File: config.mk
export PLATFORM = asap7
export DESIGN_NAME = uart_rx_core
export DESIGN_NICKNAME = d
export VERILOG_FILES = /design/src/rtl/uart_rx_pkg.sv /design/src/rtl/uart_rx_tick_gen.sv /design/src/rtl/uart_rx_core.sv
export SDC_FILE = /design/constraint.sdc
export NUM_CORES = 1
export LEC_CHECK = 0
export BUFFER_PORTS_ARGS = -buffer_cell BUFx2_ASAP7_75t_R
export CORE_MARGIN = 1.5
export CORE_UTILIZATION = 35
export CORNER = BC
export CTS_CLUSTER_SIZE = 14
export DETAILED_ROUTE_END_ITERATION = 10
export GPL_TIMING_DRIVEN = 0
export PLACE_DENSITY = 0.52
export SLEW_MARGIN = 20
export SYNTH_ARGS = -nofsm -noshare
export SYNTH_HDL_FRONTEND = slang
export SYNTH_SLANG_ARGS = --single-unit
File: constraint.sdc
# times in ps, capacitances in fF
create_clock -name clk_i -period 200 [get_ports clk_i]
set_input_delay 40 -clock clk_i [delete_from_list [all_inputs] [get_ports clk_i]]
set_output_delay 40 -clock clk_i [all_outputs]
set_load 5 [all_outputs]
File: src/rtl/uart_rx_pkg.sv
// Shared types and constants for the 16x-oversampling UART receiver.
`timescale 1ns/1ps
package uart_rx_pkg;

  typedef enum logic [1:0] {
    IDLE  = 2'd0,
    START = 2'd1,
    DATA  = 2'd2,
    STOP  = 2'd3
  } state_t;

  localparam int unsigned OVERSAMPLE = 16;
  localparam int unsigned MID_TICK   = 8;
  localparam int unsigned DATA_BITS  = 8;

  // Base tick divider, rounded to nearest: round(freq / (16 * baud)).
  function automatic int unsigned calc_div0(input int unsigned freq, input int unsigned baud);
    longint unsigned den;
    den = longint'(OVERSAMPLE) * longint'(baud);
    return 32'((longint'(freq) + den / 2) / den);
  endfunction

endpackage

File: src/rtl/uart_rx_tick_gen.sv
// Oversampling tick generator: free-running divider of DIV0 << rate.
// The rate select is only captured while the receiver is idle, so a
// change mid-frame waits for the next IDLE.
`timescale 1ns/1ps
module uart_rx_tick_gen #(
  parameter logic [15:0] DIV0 = 16'd7
) (
  input  logic       clk_i,
  input  logic       rst_i,
  input  logic [1:0] rate_i,
  input  logic       rate_load,
  output logic       tick_o
);

  logic [1:0]  rate_q;
  logic [15:0] cnt;
  logic [15:0] div;
  logic        wrap;

  assign div  = DIV0 << rate_q;
  // >= rather than == so a shorter divider taking effect with the count
  // already above it wraps at once instead of running through 65535.
  assign wrap = (cnt >= div - 16'd1);
  assign tick_o = wrap;

  // Rate select latch, transparent only in IDLE.
  always_ff @(posedge clk_i or negedge rst_i) begin
    if (!rst_i)         rate_q <= '0;
    else if (rate_load) rate_q <= rate_i;
  end

  // Divider counter.
  always_ff @(posedge clk_i or negedge rst_i) begin
    if (!rst_i)    cnt <= '0;
    else if (wrap) cnt <= '0;
    else           cnt <= cnt + 16'd1;
  end

endmodule

File: src/rtl/uart_rx_core.sv
// 8N1 UART receiver with 16x oversampling and a one-entry holding register.
// Define UART_RX_MAJORITY_EN to insert a 3-sample majority filter on the
// tick-sampled line (rejects low glitches shorter than 2 ticks).
`timescale 1ns/1ps
module uart_rx_core
  import uart_rx_pkg::*;
#(
  parameter int unsigned FREQ     = 100_000_000,
  parameter int unsigned BAUDRATE = 921_600
) (
  input  logic       clk_i,
  input  logic       rst_i,
  input  logic [1:0] rate_i,
  input  logic       rxd_i,
  input  logic       data_ready_i,
  output logic [7:0] data_o,
  output logic       data_valid_o,
  output logic       frame_err_o,
  output logic       overrun_o,
  output logic       busy_o,
  output logic       tick_o
);

  localparam logic [15:0] DIV0      = 16'(calc_div0(FREQ, BAUDRATE));
  localparam logic [3:0]  MID_LAST  = 4'(MID_TICK - 1);
  localparam logic [3:0]  BIT_LAST  = 4'(OVERSAMPLE - 1);
  localparam logic [2:0]  DATA_LAST = 3'(DATA_BITS - 1);

  state_t     state;
  logic [3:0] tcnt;
  logic [2:0] bcnt;
  logic [7:0] shreg;
  logic [1:0] sync_q;
  logic       line;
  logic       rx_s;
  logic       tick;
  logic       stop_sample;
  logic       good;
  logic       bad;

  uart_rx_tick_gen #(
    .DIV0 (DIV0)
  ) u_tick (
    .clk_i     (clk_i),
    .rst_i     (rst_i),
    .rate_i    (rate_i),
    .rate_load (state == IDLE),
    .tick_o    (tick)
  );

  assign tick_o = tick;
  assign busy_o = (state != IDLE);

  // Two-flop synchroniser; resets to the idle (high) line level.
  always_ff @(posedge clk_i or negedge rst_i) begin
    if (!rst_i) sync_q <= 2'b11;
    else        sync_q <= {sync_q[0], rxd_i};
  end

  assign line = sync_q[1];

`ifdef UART_RX_MAJORITY_EN
  logic [2:0] maj_q;

  // History of the last three tick samples for the majority vote.
  always_ff @(posedge clk_i or negedge rst_i) begin
    if (!rst_i)    maj_q <= 3'b111;
    else if (tick) maj_q <= {maj_q[1:0], line};
  end

  assign rx_s = (maj_q[0] & maj_q[1]) | (maj_q[0] & maj_q[2]) | (maj_q[1] & maj_q[2]);
`else
  assign rx_s = line;
`endif

  assign stop_sample = (state == STOP) && tick && (tcnt == BIT_LAST);
  assign good        = stop_sample && rx_s;
  assign bad         = stop_sample && !rx_s;

  // Frame FSM: start detection, mid-bit sampling and LSB-first shifting.
  always_ff @(posedge clk_i or negedge rst_i) begin
    if (!rst_i) begin
      state <= IDLE;
      tcnt  <= '0;
      bcnt  <= '0;
      shreg <= '0;
    end else if (tick) begin
      case (state)
        IDLE: begin
          if (!rx_s) begin
            tcnt  <= '0;
            state <= START;
          end
        end
        START: begin
          if (tcnt == MID_LAST) begin
            tcnt <= '0;
            bcnt <= '0;
            state <= rx_s ? IDLE : DATA;
          end else begin
            tcnt <= tcnt + 4'd1;
          end
        end
        DATA: begin
          tcnt <= tcnt + 4'd1;
          if (tcnt == BIT_LAST) begin
            shreg <= {rx_s, shreg[7:1]};
            bcnt  <= bcnt + 3'd1;
            if (bcnt == DATA_LAST) state <= STOP;
          end
        end
        STOP: begin
          tcnt <= tcnt + 4'd1;
          if (tcnt == BIT_LAST) state <= IDLE;
        end
        default: state <= IDLE;
      endcase
    end
  end

  // Holding register, handshake and error pulses.
  always_ff @(posedge clk_i or negedge rst_i) begin
    if (!rst_i) begin
      data_o       <= '0;
      data_valid_o <= 1'b0;
      frame_err_o  <= 1'b0;
      overrun_o    <= 1'b0;
    end else begin
      frame_err_o <= bad;
      overrun_o   <= 1'b0;
      if (good) begin
        if (!data_valid_o || data_ready_i) begin
          data_o       <= shreg;
          data_valid_o <= 1'b1;
        end else begin
          overrun_o <= 1'b1;
        end
      end else if (data_valid_o && data_ready_i) begin
        data_valid_o <= 1'b0;
      end
    end
  end

endmodule

After elaboration in Yosys (flattened, before gate mapping)
Cells that the tools add are included.
{"block": "classes", "addsub": 4, "order_cmp": 1, "eq_ne": 12, "shift": 1, "mux": 19, "n_reduce_logical": 19}
{"op": "16-bit by 1-bit adder with 16-bit output (second input constant)", "count": 1}
{"op": "16-bit greater-or-equal comparator", "count": 1}
{"op": "16-bit 2-to-1 mux", "count": 1}
{"op": "3-bit by 2-bit << shifter with 16-bit output (first input constant)", "count": 1}
{"op": "16-bit by 1-bit subtractor with 16-bit output (second input constant)", "count": 1}
{"op": "2-bit 2-to-1 mux", "count": 6}
{"op": "4-bit one-hot mux with 3 select lines", "count": 1}
{"op": "4-bit 2-to-1 mux", "count": 2}
{"op": "2-bit inequality test (second input constant)", "count": 4}
{"op": "2-bit one-hot mux with 4 select lines", "count": 1}
{"op": "3-bit 2-to-1 mux", "count": 2}
{"op": "3-bit one-hot mux with 2 select lines", "count": 1}
{"op": "2-bit AND reduction", "count": 3}
{"op": "6-bit AND reduction", "count": 1}
{"op": "2-bit nonzero test", "count": 3}
{"op": "1-bit logical AND", "count": 5}
{"op": "1-bit 2-to-1 mux", "count": 5}
{"op": "4-bit by 1-bit adder with 4-bit output (second input constant)", "count": 1}
{"op": "2-bit equality test (second input constant)", "count": 2}
{"op": "4-bit by 3-bit equality test with 1-bit output (second input constant)", "count": 1}
{"op": "4-bit equality test (second input constant)", "count": 1}
{"op": "2-bit by 1-bit inequality test with 1-bit output (second input constant)", "count": 2}
{"op": "4-bit AND reduction", "count": 1}
{"op": "3-bit by 1-bit adder with 3-bit output (second input constant)", "count": 1}
{"op": "other kinds (7)", "count": 8}
{"block": "word_totals", "reg_bits": 48, "in_bits": 6, "out_inout_bits": 13, "elab_cells": 67}

Longest topological paths before layout
Gate-level depths: netlist (run 1).
{"block": "depth", "depth_word": 8, "depth_mapped": 8, "mapped_depth_nobuf": 7}

Hierarchy
A second synthesis (run 1) with hierarchy kept.
{"block": "unflattened", "cells_unflattened": 189, "area_unflattened_um2": 28.825}
{"module": "uart_rx_core", "n_inst": 1, "cells_per_inst": 144, "area_per_inst_um2": 22.176, "seq_area_each_um2": 11.372}
{"module": "uart_rx_tick_gen", "n_inst": 1, "cells_per_inst": 45, "area_per_inst_um2": 6.648, "seq_area_each_um2": 3.033}

Worst setup path after synthesis (run 1)
OpenSTA, ideal clock, no wires.
{"block": "synth_timing", "kind": "flip-flop to flip-flop", "start": "reg u_tick.rate_q[0]", "end": "reg state[1]", "setup_ps": 14.6, "arrival_time_ps": 196.8, "t_required_ps": 185.4, "slack_ps": -11.4, "stages_incl_launch_ff": 8, "n_path_buf": 0, "period_less_slack_ps": 211.4, "path_cell_list": "DFFASRHQNx1 INVx1 AO31x2 AO211x2 AOI21x1 INVx3 AND5x1 AO21x2"}
{"block": "synth_between", "elab_chain_cells": 4}
{"item": "from (decl)", "line_no": "uart_rx_tick_gen.sv:15", "source": "logic [1:0] rate_q;"}
{"item": "from (signal assigned)", "line_no": "uart_rx_tick_gen.sv:29", "source": "else if (rate_load) rate_q <= rate_i;"}
{"item": "3-bit by 2-bit << shifter with 16-bit output", "line_no": "uart_rx_tick_gen.sv:20", "source": "assign div = DIV0 << rate_q;"}
{"item": "16-bit by 1-bit subtractor with 16-bit output", "line_no": "uart_rx_tick_gen.sv:23", "source": "assign wrap = (cnt >= div - 16'd1);"}
{"item": "16-bit greater-or-equal comparator", "line_no": "uart_rx_tick_gen.sv:23"}
{"item": "net tick_o", "line_no": "uart_rx_core.sv:21", "source": "output logic tick_o"}
{"item": "6-bit AND reduction (no source line)"}
{"item": "to (signal assigned)", "line_no": "uart_rx_core.sv:99", "source": "state <= rx_s ? IDLE : DATA;"}
{"item": "to (decl)", "line_no": "uart_rx_core.sv:29", "source": "state_t state;"}
The timed path passes the listed nets, and every way through them passes these cells.
A chain may end at the register's enable or synchronous reset.

Final worst setup path (run 1)
{"block": "layout_timing", "start": "reg u_tick.cnt[2]", "end": "out tick_o"}
{"block": "layout_between", "elab_chain_cells": 1}
{"item": "from (decl)", "line_no": "uart_rx_tick_gen.sv:16", "source": "logic [15:0] cnt;"}
{"item": "from (signal assigned)", "line_no": "uart_rx_tick_gen.sv:36", "source": "else cnt <= cnt + 16'd1;"}
{"item": "16-bit greater-or-equal comparator", "line_no": "uart_rx_tick_gen.sv:23"}
{"item": "to (decl)", "line_no": "uart_rx_core.sv:21"}
No other way between the ends.

==> flow_summary_export.csv, run 1 <==
group,metric,value,unit
global_routing,gr-usage-all-layers,4.45,%
sta,period_needed,236,ps
final_layout,final_cells,339,
final_layout,nets,278,
die,die_x,12.1,um
die,start_util,36.1,%
sta,finalHoldViolCount,0,
final_layout,regArea,14.4,um^2
die,rows,33,
final_layout,utilization,46.2,%
final_layout,fill_cells,447,
route,drt-total-wl,513,um
setup_path,path_max_fanout,3,
synth,yosysWarnings,1,
sta,setup_viol_count_final,29,
synth,ys_ff_latch,38,
job,max_cap_viol_count,0,
route,drtIter0Drc,54,
clocking,cts_made_buffers,5,
route,vias_per_cell,5.70,
synth,yosysMostFrequentCell,"DFFASRHQNx1",
sta,max_freq,4240,MHz
sta,tightest_slew,126,ps
synth,synthFlopType,"DFFASRHQNx1",
sta,maxSlewHeadroom,60.5,%
synth,synthTopCellsByCount,"38 x DFFASRHQNx1, 22 x INVx1, 20 x AOI21x1",
synth,synth_cell_types,33,
final_layout,antenna_cells,0,
final_layout,multi_input_area,13.0,um^2
power,peakVddDrop,0.00724,V
die,fp.dieArea,147,um^2
synth,yosys.area.top_type_share,49.4,%
clocking,clk_pin_slew,29,ps
route,dr.pass1.iters,2,
clocking,clock_path_buffers,2,
global_routing,grt_first_pass_wirelength,862,um
outcome,violations,"negative setup slack",
place,io_buffers,18,
sta,fin_hold_ws,7.38,ps
die,pin_count,19,
setup_path,crit_arrival,196,ps
clocking,clock_sinks,38,
worst_hold_path,hold_path_class,"primary input to flip-flop",
sta,fin_setup_tns,-338,ps
sta,fin_crit_sh,118,%
synth,syn_avg_cell_area,0.153,um^2
route,wire_per_inst,1.51,um
place,placed_cell_area,34.0,um^2
synth,synthTopCellsByArea,"DFFASRHQNx1 49%, AOI21x1 8.0%, AND3x1 5.1%, OA21x2 4.9%, INVx1 3.3%",
route,drc,0,
clocking,cts_tree,"done",
route,vias,1932,
final_layout,area_delta_synth_final,28.3,%
setup_path,worstPathRequired,160,ps
place,dpl.hpwl,350,um
final_layout,final_cell_area,37.4,um^2
clocking,cts.htree.levels,2,
sta,clock_skew,3.87,ps
final_layout,drive_above_1_share,35.5,%
synth,syn_area,29.1,um^2
sta,report.final.slew_viol_count,0,
power,p_leak,20.4,nW
place,place_inst,312,
setup_path,cp-start-kind,"flip-flop",
clocking,cts_root_buffer,"BUFx2",
route,ant_nets,0,
global_routing,grt_pass1_vias,1784,
setup_path,critPathKind,"flip-flop to output port",
global_routing,grt-ovfl-total,0,
die,fp.coreArea,80.8,um^2
setup_path,end_kind,"output port",
synth,synth-seq-area-share,49.4,%
synth,ys_async_sr_fraction,100,%
synth,yosysTopAreaCell,"DFFASRHQNx1",
outcome,outcome,"finished, violations left",
power,power_density,30700,nW/um^2
global_routing,grt_max_degree,39,
sta,grt_setup_unrepaired,"yes",
synth,syn-instance-count,191,
sta,final.setup.worst_slack,-36.0,ps
die,die_y,12.1,um
clocking,clk_latency,40,ps
place,gp_congestion,0.525,
worst paths after layout:
| kind | start | end | slack [ps] | depth (start not counted) |
|---|---|---|---|---|
| worst max register to register | u_tick.cnt[2] | data_o[2] | -20 | 8 |
| worst min register to register | sync_q[0] | sync_q[1] | 30 | 1 |
| max in group asynchronous | rst_i | sync_q[1] | 130 | 1 |
| min in group asynchronous | rst_i | u_tick.cnt[1] | 18 | 1 |
| worst max-delay path | u_tick.cnt[2] | tick_o | -36 | 6 |
| worst min-delay path | rxd_i | sync_q[0] | 7 | 2 |
metal layers:
| layer | vias up | track usage, % | wire length [um] |
|---|---|---|---|
| M7 | - | 0 | 0 |
| M4 | 15 | 1.44 | 31 |
| M2 | 1090 | 10.9 | 230 |
| M3 | 61 | 8.14 | 236 |
| M6 | 0 | 0 | 0 |
| M1 | 766 | - | - |
| M5 | 0 | 1.29 | 15 |
state kept, by name, indices dropped and copies added (netlist names):
signal	flops
data_o	8
shreg	8
u_tick.cnt	6
tcnt	4
bcnt	3
state	2
sync_q	2
u_tick.rate_q	2
data_valid_o	1
frame_err_o	1
overrun_o	1
stage by stage:
step	worst slack, ps	power, W
2_1_floorplan	-3.11	0.000741
3_3_place_gp	-16.2	0.000806
3_5_place_dp	-15.4	0.000806
4_1_cts	-35.9	0.00111
5_1_grt	-43.7	0.00120
6_report	-36.0	0.00115
cell families after synthesis:
family | share of synthesized area, %
simple gates | 19.2
compound gates | 22.3
flops | 49.4
buf+inv | 7.30
xor+xnor | 1.65
other cells | 0.150
report_power, final:
group / leakage (nW) / internal (W) / total (W) / switching, W
Combinational: 15.8 / 0.000356 / 0.000687 / 0.000331
Sequential: 4.21 / 0.000271 / 0.000311 / 0.0000399
Clock: 0.397 / 0.0000442 / 0.000151 / 0.000107
area by class of cell:
class                           count  area share, %
Buffer                              9           3.04
Clock buffer                        5          0.975
Clock inverter                      3          0.663
Inverter                           25           3.20
Multi-Input combinational cell    118           34.7
Sequential cell                    38           38.5
Tap cell                           66           5.15
Tie cell                           38           4.45
Timing Repair Buffer               37           9.28
repair_timing:
| action | CTS | global route |
|---|---|---|
| hold endpoints to repair | 1 | 0 |
| pin swaps | 14 | 2 |
| endpoints found under the setup margin | 35 | 36 |
| resized for setup | 22 | 5 |
| setup buffers | 12 | 2 |
| cloned | 3 | 1 |
| hold buffers | 1 | 0 |
layout by cell type, fill, tap and decap left out:
master and n:
AND2x2 7, AND2x4 1, AND3x1 17, AND4x1 1
AND5x2 1, AO211x2 1, AO21x1 7, AO21x2 1
AO221x2 1, AO22x1 1, AO31x2 2, AO32x1 1
AOI21x1 20, AOI22x1 1, BUFx2 23, BUFx3 13
BUFx4f 1, BUFx6f 14, DFFASRHQNx1 38, INVx1 21
INVx2 1, INVx3 5, INVx5 1, NAND2x1 6
NAND2x2 2, NOR2x1 7, NOR2x2 2, NOR3x2 1
OA211x2 1, OA21x2 14, OAI21x1 3, OAI22x1 2
OR2x2 2, OR3x1 10, OR4x1 3, TIEHIx1 38
XNOR2x2 2, XOR2x2 1
critical path, stage by stage (launching register included):
cell         delay [ps]
DFFASRHQNx1          55
NOR2x1               17
AO32x1               26
AO211x2              19
AOI21x1              15
INVx3                 8
BUFx6f               14
No activity file was read; power rests on OpenSTA's default activity.
==> run 2, diff against run 1 <==
--- a/config.mk
+++ b/config.mk
@@ -6,7 +6,6 @@
 export NUM_CORES = 1
 export LEC_CHECK = 0
 export BUFFER_PORTS_ARGS = -buffer_cell BUFx2_ASAP7_75t_R
-export CORE_MARGIN = 1.5
 export CORE_UTILIZATION = 35
 export CORNER = BC
 export CTS_CLUSTER_SIZE = 14
==> flow_summary_export.csv, run 2 (same netlist as run 1, synthesis figures left out) <==
group,metric,value,unit
sta,fin_hold_ws,9.30,ps
global_routing,grt_pass1_vias,1781,
clocking,cts_tree,"done",
power,pwr-share-comb,62.1,%
die,fp.dieArea,124,um^2
sta,period_needed,237,ps
route,drc,0,
die,start_util,36.1,%
power,peakVddDrop,0.00865,V
setup_path,crit_start,"u_tick.cnt[2]",
die,rows,33,
clocking,cts.htree.levels,2,
final_layout,antenna_cells,0,
global_routing,gr-usage-all-layers,5.40,%
sta,fin_crit_sh,118,%
final_layout,final_cell_mix,"38 x DFFASRHQNx1, 38 x TIEHIx1, 24 x BUFx2, 21 x INVx1, 20 x AOI21x1",
setup_path,slowest_stage,"DFFASRHQNx1",
clocking,clk_latency,39,ps
clocking,cts_made_buffers,5,
power,internal_power,0.000716,W
place,gp_congestion,0.540,
job,max_cap_viol_count,0,
sta,maxSlewHeadroom,60.4,%
global_routing,grt-ovfl-total,0,
setup_path,cp-start-kind,"flip-flop",
route,ant_nets,0,
sta,setup_viol_count_final,24,
die,die_y,11.1,um
route,drtIter0Drc,29,
global_routing,grt_first_pass_wirelength,847,um
place,placed_cell_area,34.0,um^2
sta,tightest_slew,127,ps
power,p_leak,21.3,nW
power,p_switching,0.000480,W
route,vias_per_cell,5.70,
final_layout,drive_above_1_share,36.0,%
place,io_buffers,18,
setup_path,critPathKind,"flip-flop to output port",
power,switching_share,40.1,%
place,dpl.hpwl,344,um
setup_path,path_max_fanout,3,
power,seqPwrFrac,25.9,%
outcome,outcome,"finished, violations left",
die,pin_count,19,
final_layout,final_cell_area,37.7,um^2
sta,final.setup.worst_slack,-36.8,ps
power,power_density,31700,nW/um^2
sta,grt_setup_unrepaired,"yes",
sta,finalHoldViolCount,0,
final_layout,area_delta_synth_final,29.4,%
route,wire_per_inst,1.53,um
setup_path,critPathMaxStageDelay,55,ps
route,drt-total-wl,522,um
setup_path,path_cells,"NOR2x1 > AO32x1 > AO211x2 > AOI21x1 > INVx3 > BUFx6f",
clocking,clk_pin_slew,26,ps
sta,max_freq,4220,MHz
setup_path,end_kind,"output port",
die,die_x,11.1,um
route,dr.pass1.iters,3,
setup_path,crit_buf_inv,2,
setup_path,worstPathRequired,160,ps
final_layout,reg.largest.list,"data_o: 8 flops, shreg: 8 flops, u_tick.cnt: 6 flops",
clocking,clock_path_buffers,2,
route,vias,1942,
setup_path,crit_arrival,197,ps
sta,report.final.slew_viol_count,0,
outcome,violations,"negative setup slack",
die,fp.coreArea,80.8,um^2
worst_hold_path,hold_path.startpoint,"rxd_i",
clocking,clock_sinks,38,
global_routing,grt_max_degree,39,
final_layout,nets,280,
worst_hold_path,hold_path_class,"primary input to flip-flop",
sta,clock_skew,4.05,ps
setup_path,r2r_start,"u_tick.cnt[2]",
power,p_clk_share,11.9,%
clocking,cts_root_buffer,"BUFx2",
setup_path,crit_family,"compound AO/OA/AOI/OAI gates",
==> run 2: cell count changes in the layout (fill, tap and decap cells not counted), sizes merged <==
cell  before  now
BUF       51   55
INV       28   26
==> run 2: routing by layer <==
metal | vias up | global-route usage (%) | wire (um)
M5 | 0 | 1.63 | 14
M4 | 14 | 1.89 | 29
M3 | 51 | 10.2 | 247
M2 | 1107 | 12.7 | 232
M6 | 0 | 0 | 0
M1 | 770 | - | -
M7 | - | 0 | 0
==> run 2: cell type report <==
class | count | area, um^2
plain buffers | 9 | 1.31
clock buffers | 7 | 0.510
clock inverters | 1 | 0.0729
fillers | 445 | 43.1
inverters | 25 | 1.21
multi-input cells | 118 | 12.9
flip-flops and latches | 38 | 14.4
well taps | 66 | 1.92
tie cells | 38 | 1.66
repair buffers | 39 | 3.69
==> run 2: repair_timing <==
item,in CTS,in global routing
hold endpoints to repair,1,0
setup endpoints to repair,35,36
setup buffers,11,6
hold buffers,1,0
cloned,2,2
gates resized for setup,19,18
pin swaps,14,2
==> run 2: worst paths after layout <==
| check | to | cells past startpoint | slack (ps) |
|---|---|---|---|
| max in group asynchronous | sync_q[1] | 1 | 127 |
| hold reg to reg | sync_q[1] | 1 | 29 |
| hold / removal | sync_q[0] | 2 | 9 |
| setup reg to reg | data_o[2] | 9 | -30 |
| setup / recovery | tick_o | 6 | -37 |
| min in group asynchronous | u_tick.cnt[1] | 1 | 21 |
==> run 2: worst reg2reg max path: stages (launching register included) <==
cell and delay (ps):
DFFASRHQNx1 55, NOR2x1 18, AO32x1 26, AO211x2 20
AOI21x1 15, BUFx3 17, BUFx6f 15, BUFx12f 16
NOR2x2 21, AOI21x1 14
==> run 2: power by group through the flow <==
stage               clock [W]  combinational (W)  sequential (W)
floorplan                   0           0.000417        0.000324
global placement            0           0.000477        0.000329
detailed placement          0           0.000477        0.000330
CTS                  0.000149           0.000672        0.000311
global route         0.000154           0.000772        0.000314
finish               0.000143           0.000743        0.000310
==> run 2: metrics by stage <==
stage | util [%] | instances | setup WS, ps | setup TNS [ps] | power, W
3_3_place_gp | 42.1 | 312 | -16.0 | -204 | 0.000806
6_report | 46.7 | 341 | -36.8 | -490 | 0.00120
2_1_floorplan | - | 228 | -3.11 | -3.82 | 0.000741
4_1_cts | 45.2 | 334 | -36.6 | -351 | 0.00113
3_5_place_dp | 42.1 | 312 | -15.6 | -199 | 0.000807
5_1_grt | 46.7 | 341 | -44.5 | -641 | 0.00124
==> run 3, diff against run 2 <==
--- a/config.mk
+++ b/config.mk
@@ -6,12 +6,12 @@
 export NUM_CORES = 1
 export LEC_CHECK = 0
 export BUFFER_PORTS_ARGS = -buffer_cell BUFx2_ASAP7_75t_R
-export CORE_UTILIZATION = 35
+export CORE_UTILIZATION = 29
 export CORNER = BC
 export CTS_CLUSTER_SIZE = 14
 export DETAILED_ROUTE_END_ITERATION = 10
 export GPL_TIMING_DRIVEN = 0
-export PLACE_DENSITY = 0.52
+export PLACE_DENSITY = 0.44
 export SLEW_MARGIN = 20
 export SYNTH_ARGS = -nofsm -noshare
 export SYNTH_HDL_FRONTEND = slang
==> constraint.sdc (replaced) <==
# times in ps, capacitances in fF
create_clock -name clk_i -period 220 [get_ports clk_i]
set_input_delay 44 -clock clk_i [delete_from_list [all_inputs] [get_ports clk_i]]
set_output_delay 44 -clock clk_i [all_outputs]
set_load 5 [all_outputs]
==> flow_summary_export.csv, run 3 (same netlist as run 1, synthesis figures left out) <==
group,metric,value,unit
clocking,cts.htree.levels,2,
sta,fin_hold_ws,12.1,ps
route,ant_nets,0,
route,vias_per_cell,5.70,
clocking,cts_root_buffer,"BUFx2",
clocking,cts_made_buffers,5,
final_layout,utilization,37.3,%
sta,period_needed,241,ps
die,die_y,12.0,um
die,rows,36,
global_routing,grt_max_degree,39,
sta,grt_setup_unrepaired,"yes",
final_layout,regArea,14.4,um^2
power,power_density,27900,nW/um^2
die,fp.dieArea,145,um^2
clocking,clk_pin_slew,30,ps
outcome,outcome,"finished, violations left",
sta,maxSlewHeadroom,57.9,%
sta,setup_viol_count_final,1,
final_layout,antenna_cells,0,
outcome,violations,"negative setup slack",
clocking,clock_path_buffers,2,
sta,max_freq,4150,MHz
setup_path,worstPathRequired,176,ps
sta,clock_skew,4.79,ps
sta,fin_crit_sh,110,%
global_routing,grt_pass1_vias,1837,
sta,tightest_slew,135,ps
place,place_inst,318,
clocking,clock_sinks,38,
sta,finalHoldViolCount,0,
die,fp.coreArea,97.1,um^2
place,dpl.hpwl,360,um
final_layout,multi_input_area,12.6,um^2
clocking,clk_latency,41,ps
place,preCtsSetupSlack,-5.38,ps
route,wire_per_inst,1.60,um
die,pin_count,19,
worst_hold_path,hold_path_class,"primary input to flip-flop",
place,io_buffers,18,
route,dr.pass1.iters,2,
final_layout,fill_cells,506,
final_layout,nets,270,
global_routing,grt_first_pass_wirelength,897,um
sta,report.final.slew_viol_count,0,
power,p_leak,18.7,nW
final_layout,final_cell_mix,"38 x DFFASRHQNx1, 38 x TIEHIx1, 23 x BUFx2, 22 x INVx1, 20 x AOI21x1",
final_layout,drive_above_1_share,31.7,%
route,vias,1922,
clocking,cts_tree,"done",
power,peakVddDrop,0.00964,V
die,start_util,30.0,%
setup_path,critPathKind,"flip-flop to output port",
global_routing,gr-usage-all-layers,4.73,%
setup_path,path_max_fanout,4,
final_layout,reg.largest.list,"data_o: 8 flops, shreg: 8 flops, u_tick.cnt: 6 flops",
sta,final.setup.worst_slack,-21.2,ps
die,die_x,12.0,um
final_layout,area_delta_synth_final,24.2,%
global_routing,grt-ovfl-total,0,
setup_path,cp-start-kind,"flip-flop",
setup_path,crit_arrival,197,ps
setup_path,end_kind,"output port",
route,drt-total-wl,540,um
route,drc,0,
final_layout,final_cells,337,
place,gp_congestion,0.498,
route,drtIter0Drc,58,
job,max_cap_viol_count,0,
-- run 3: cell count changes in the layout (fill, tap and decap cells not counted), moves of 2 or more --
| cell | previous run | this run |
|---|---|---|
| AND2x2 | 5 | 8 |
| BUFx6f | 15 | 6 |
| BUFx3 | 15 | 13 |
| NAND2x1 | 6 | 8 |
| NAND2x2 | 2 | 0 |
| AND2x4 | 3 | 0 |
-- run 3: final timing paths --
kind                               start   endpoint  slack, ps  cells after the start
setup / recovery           u_tick.cnt[2]     tick_o        -21                      6
hold / removal                     rxd_i  sync_q[0]         12                      2
setup reg to reg           u_tick.cnt[2]   state[0]        0.4                      8
hold reg to reg                sync_q[0]  sync_q[1]         31                      1
max in group asynchronous          rst_i  sync_q[0]        146                      1
min in group asynchronous          rst_i  data_o[3]         24                      1
-- run 3: area by class of cell --
cell class | instances | share of cell area (%)
buffer | 9 | 2.82
clock inverter | 1 | 0.242
clock buffer | 7 | 2.13
multi-input combinational | 118 | 34.7
timing repair buffer | 29 | 6.69
tap | 72 | 5.80
tie | 38 | 4.59
inverter | 25 | 3.22
sequential | 38 | 39.8
-- run 3: metal layers --
metal	track usage (%)	wire, um
M2	11.3	239
M3	9.10	261
M4	1.25	24
M5	1.52	15
M6	0	0
M7	0	0
-- run 3: metrics by stage --
step / total power [W] / setup TNS (ps) / cell area [um^2]
floorplan: 0.000673 / 0 / 30.8
global placement: 0.000734 / -5.88 / 34.2
global route: 0.00105 / -77.2 / 36.2
finish: 0.00101 / -21.2 / 36.2
CTS: 0.000983 / -20.6 / 35.9
detailed placement: 0.000734 / -5.38 / 34.2
-- run 3: critical path, stage by stage (launching register included) --
cell and delay [ps]:
DFFASRHQNx1 57, NOR2x1 16, AO32x1 26, AO211x2 19
AOI21x1 15, INVx3 8, BUFx6f 14
-- run 3: power by group --
part	internal, W	switching (W)	leakage (nW)
registers	0.000246	0.0000364	4.21
clock network	0.0000851	0.0000941	0.663
logic	0.000269	0.000279	13.8
total	0.000600	0.000409	18.7
-- run 3: timing repair --
item,in CTS,in global routing
setup endpoints to repair,12,18
setup buffers,8,1
cloned,0,1
resized for setup,3,4
pin swaps,2,10
hold buffers,1,0
hold endpoints to repair,1,0
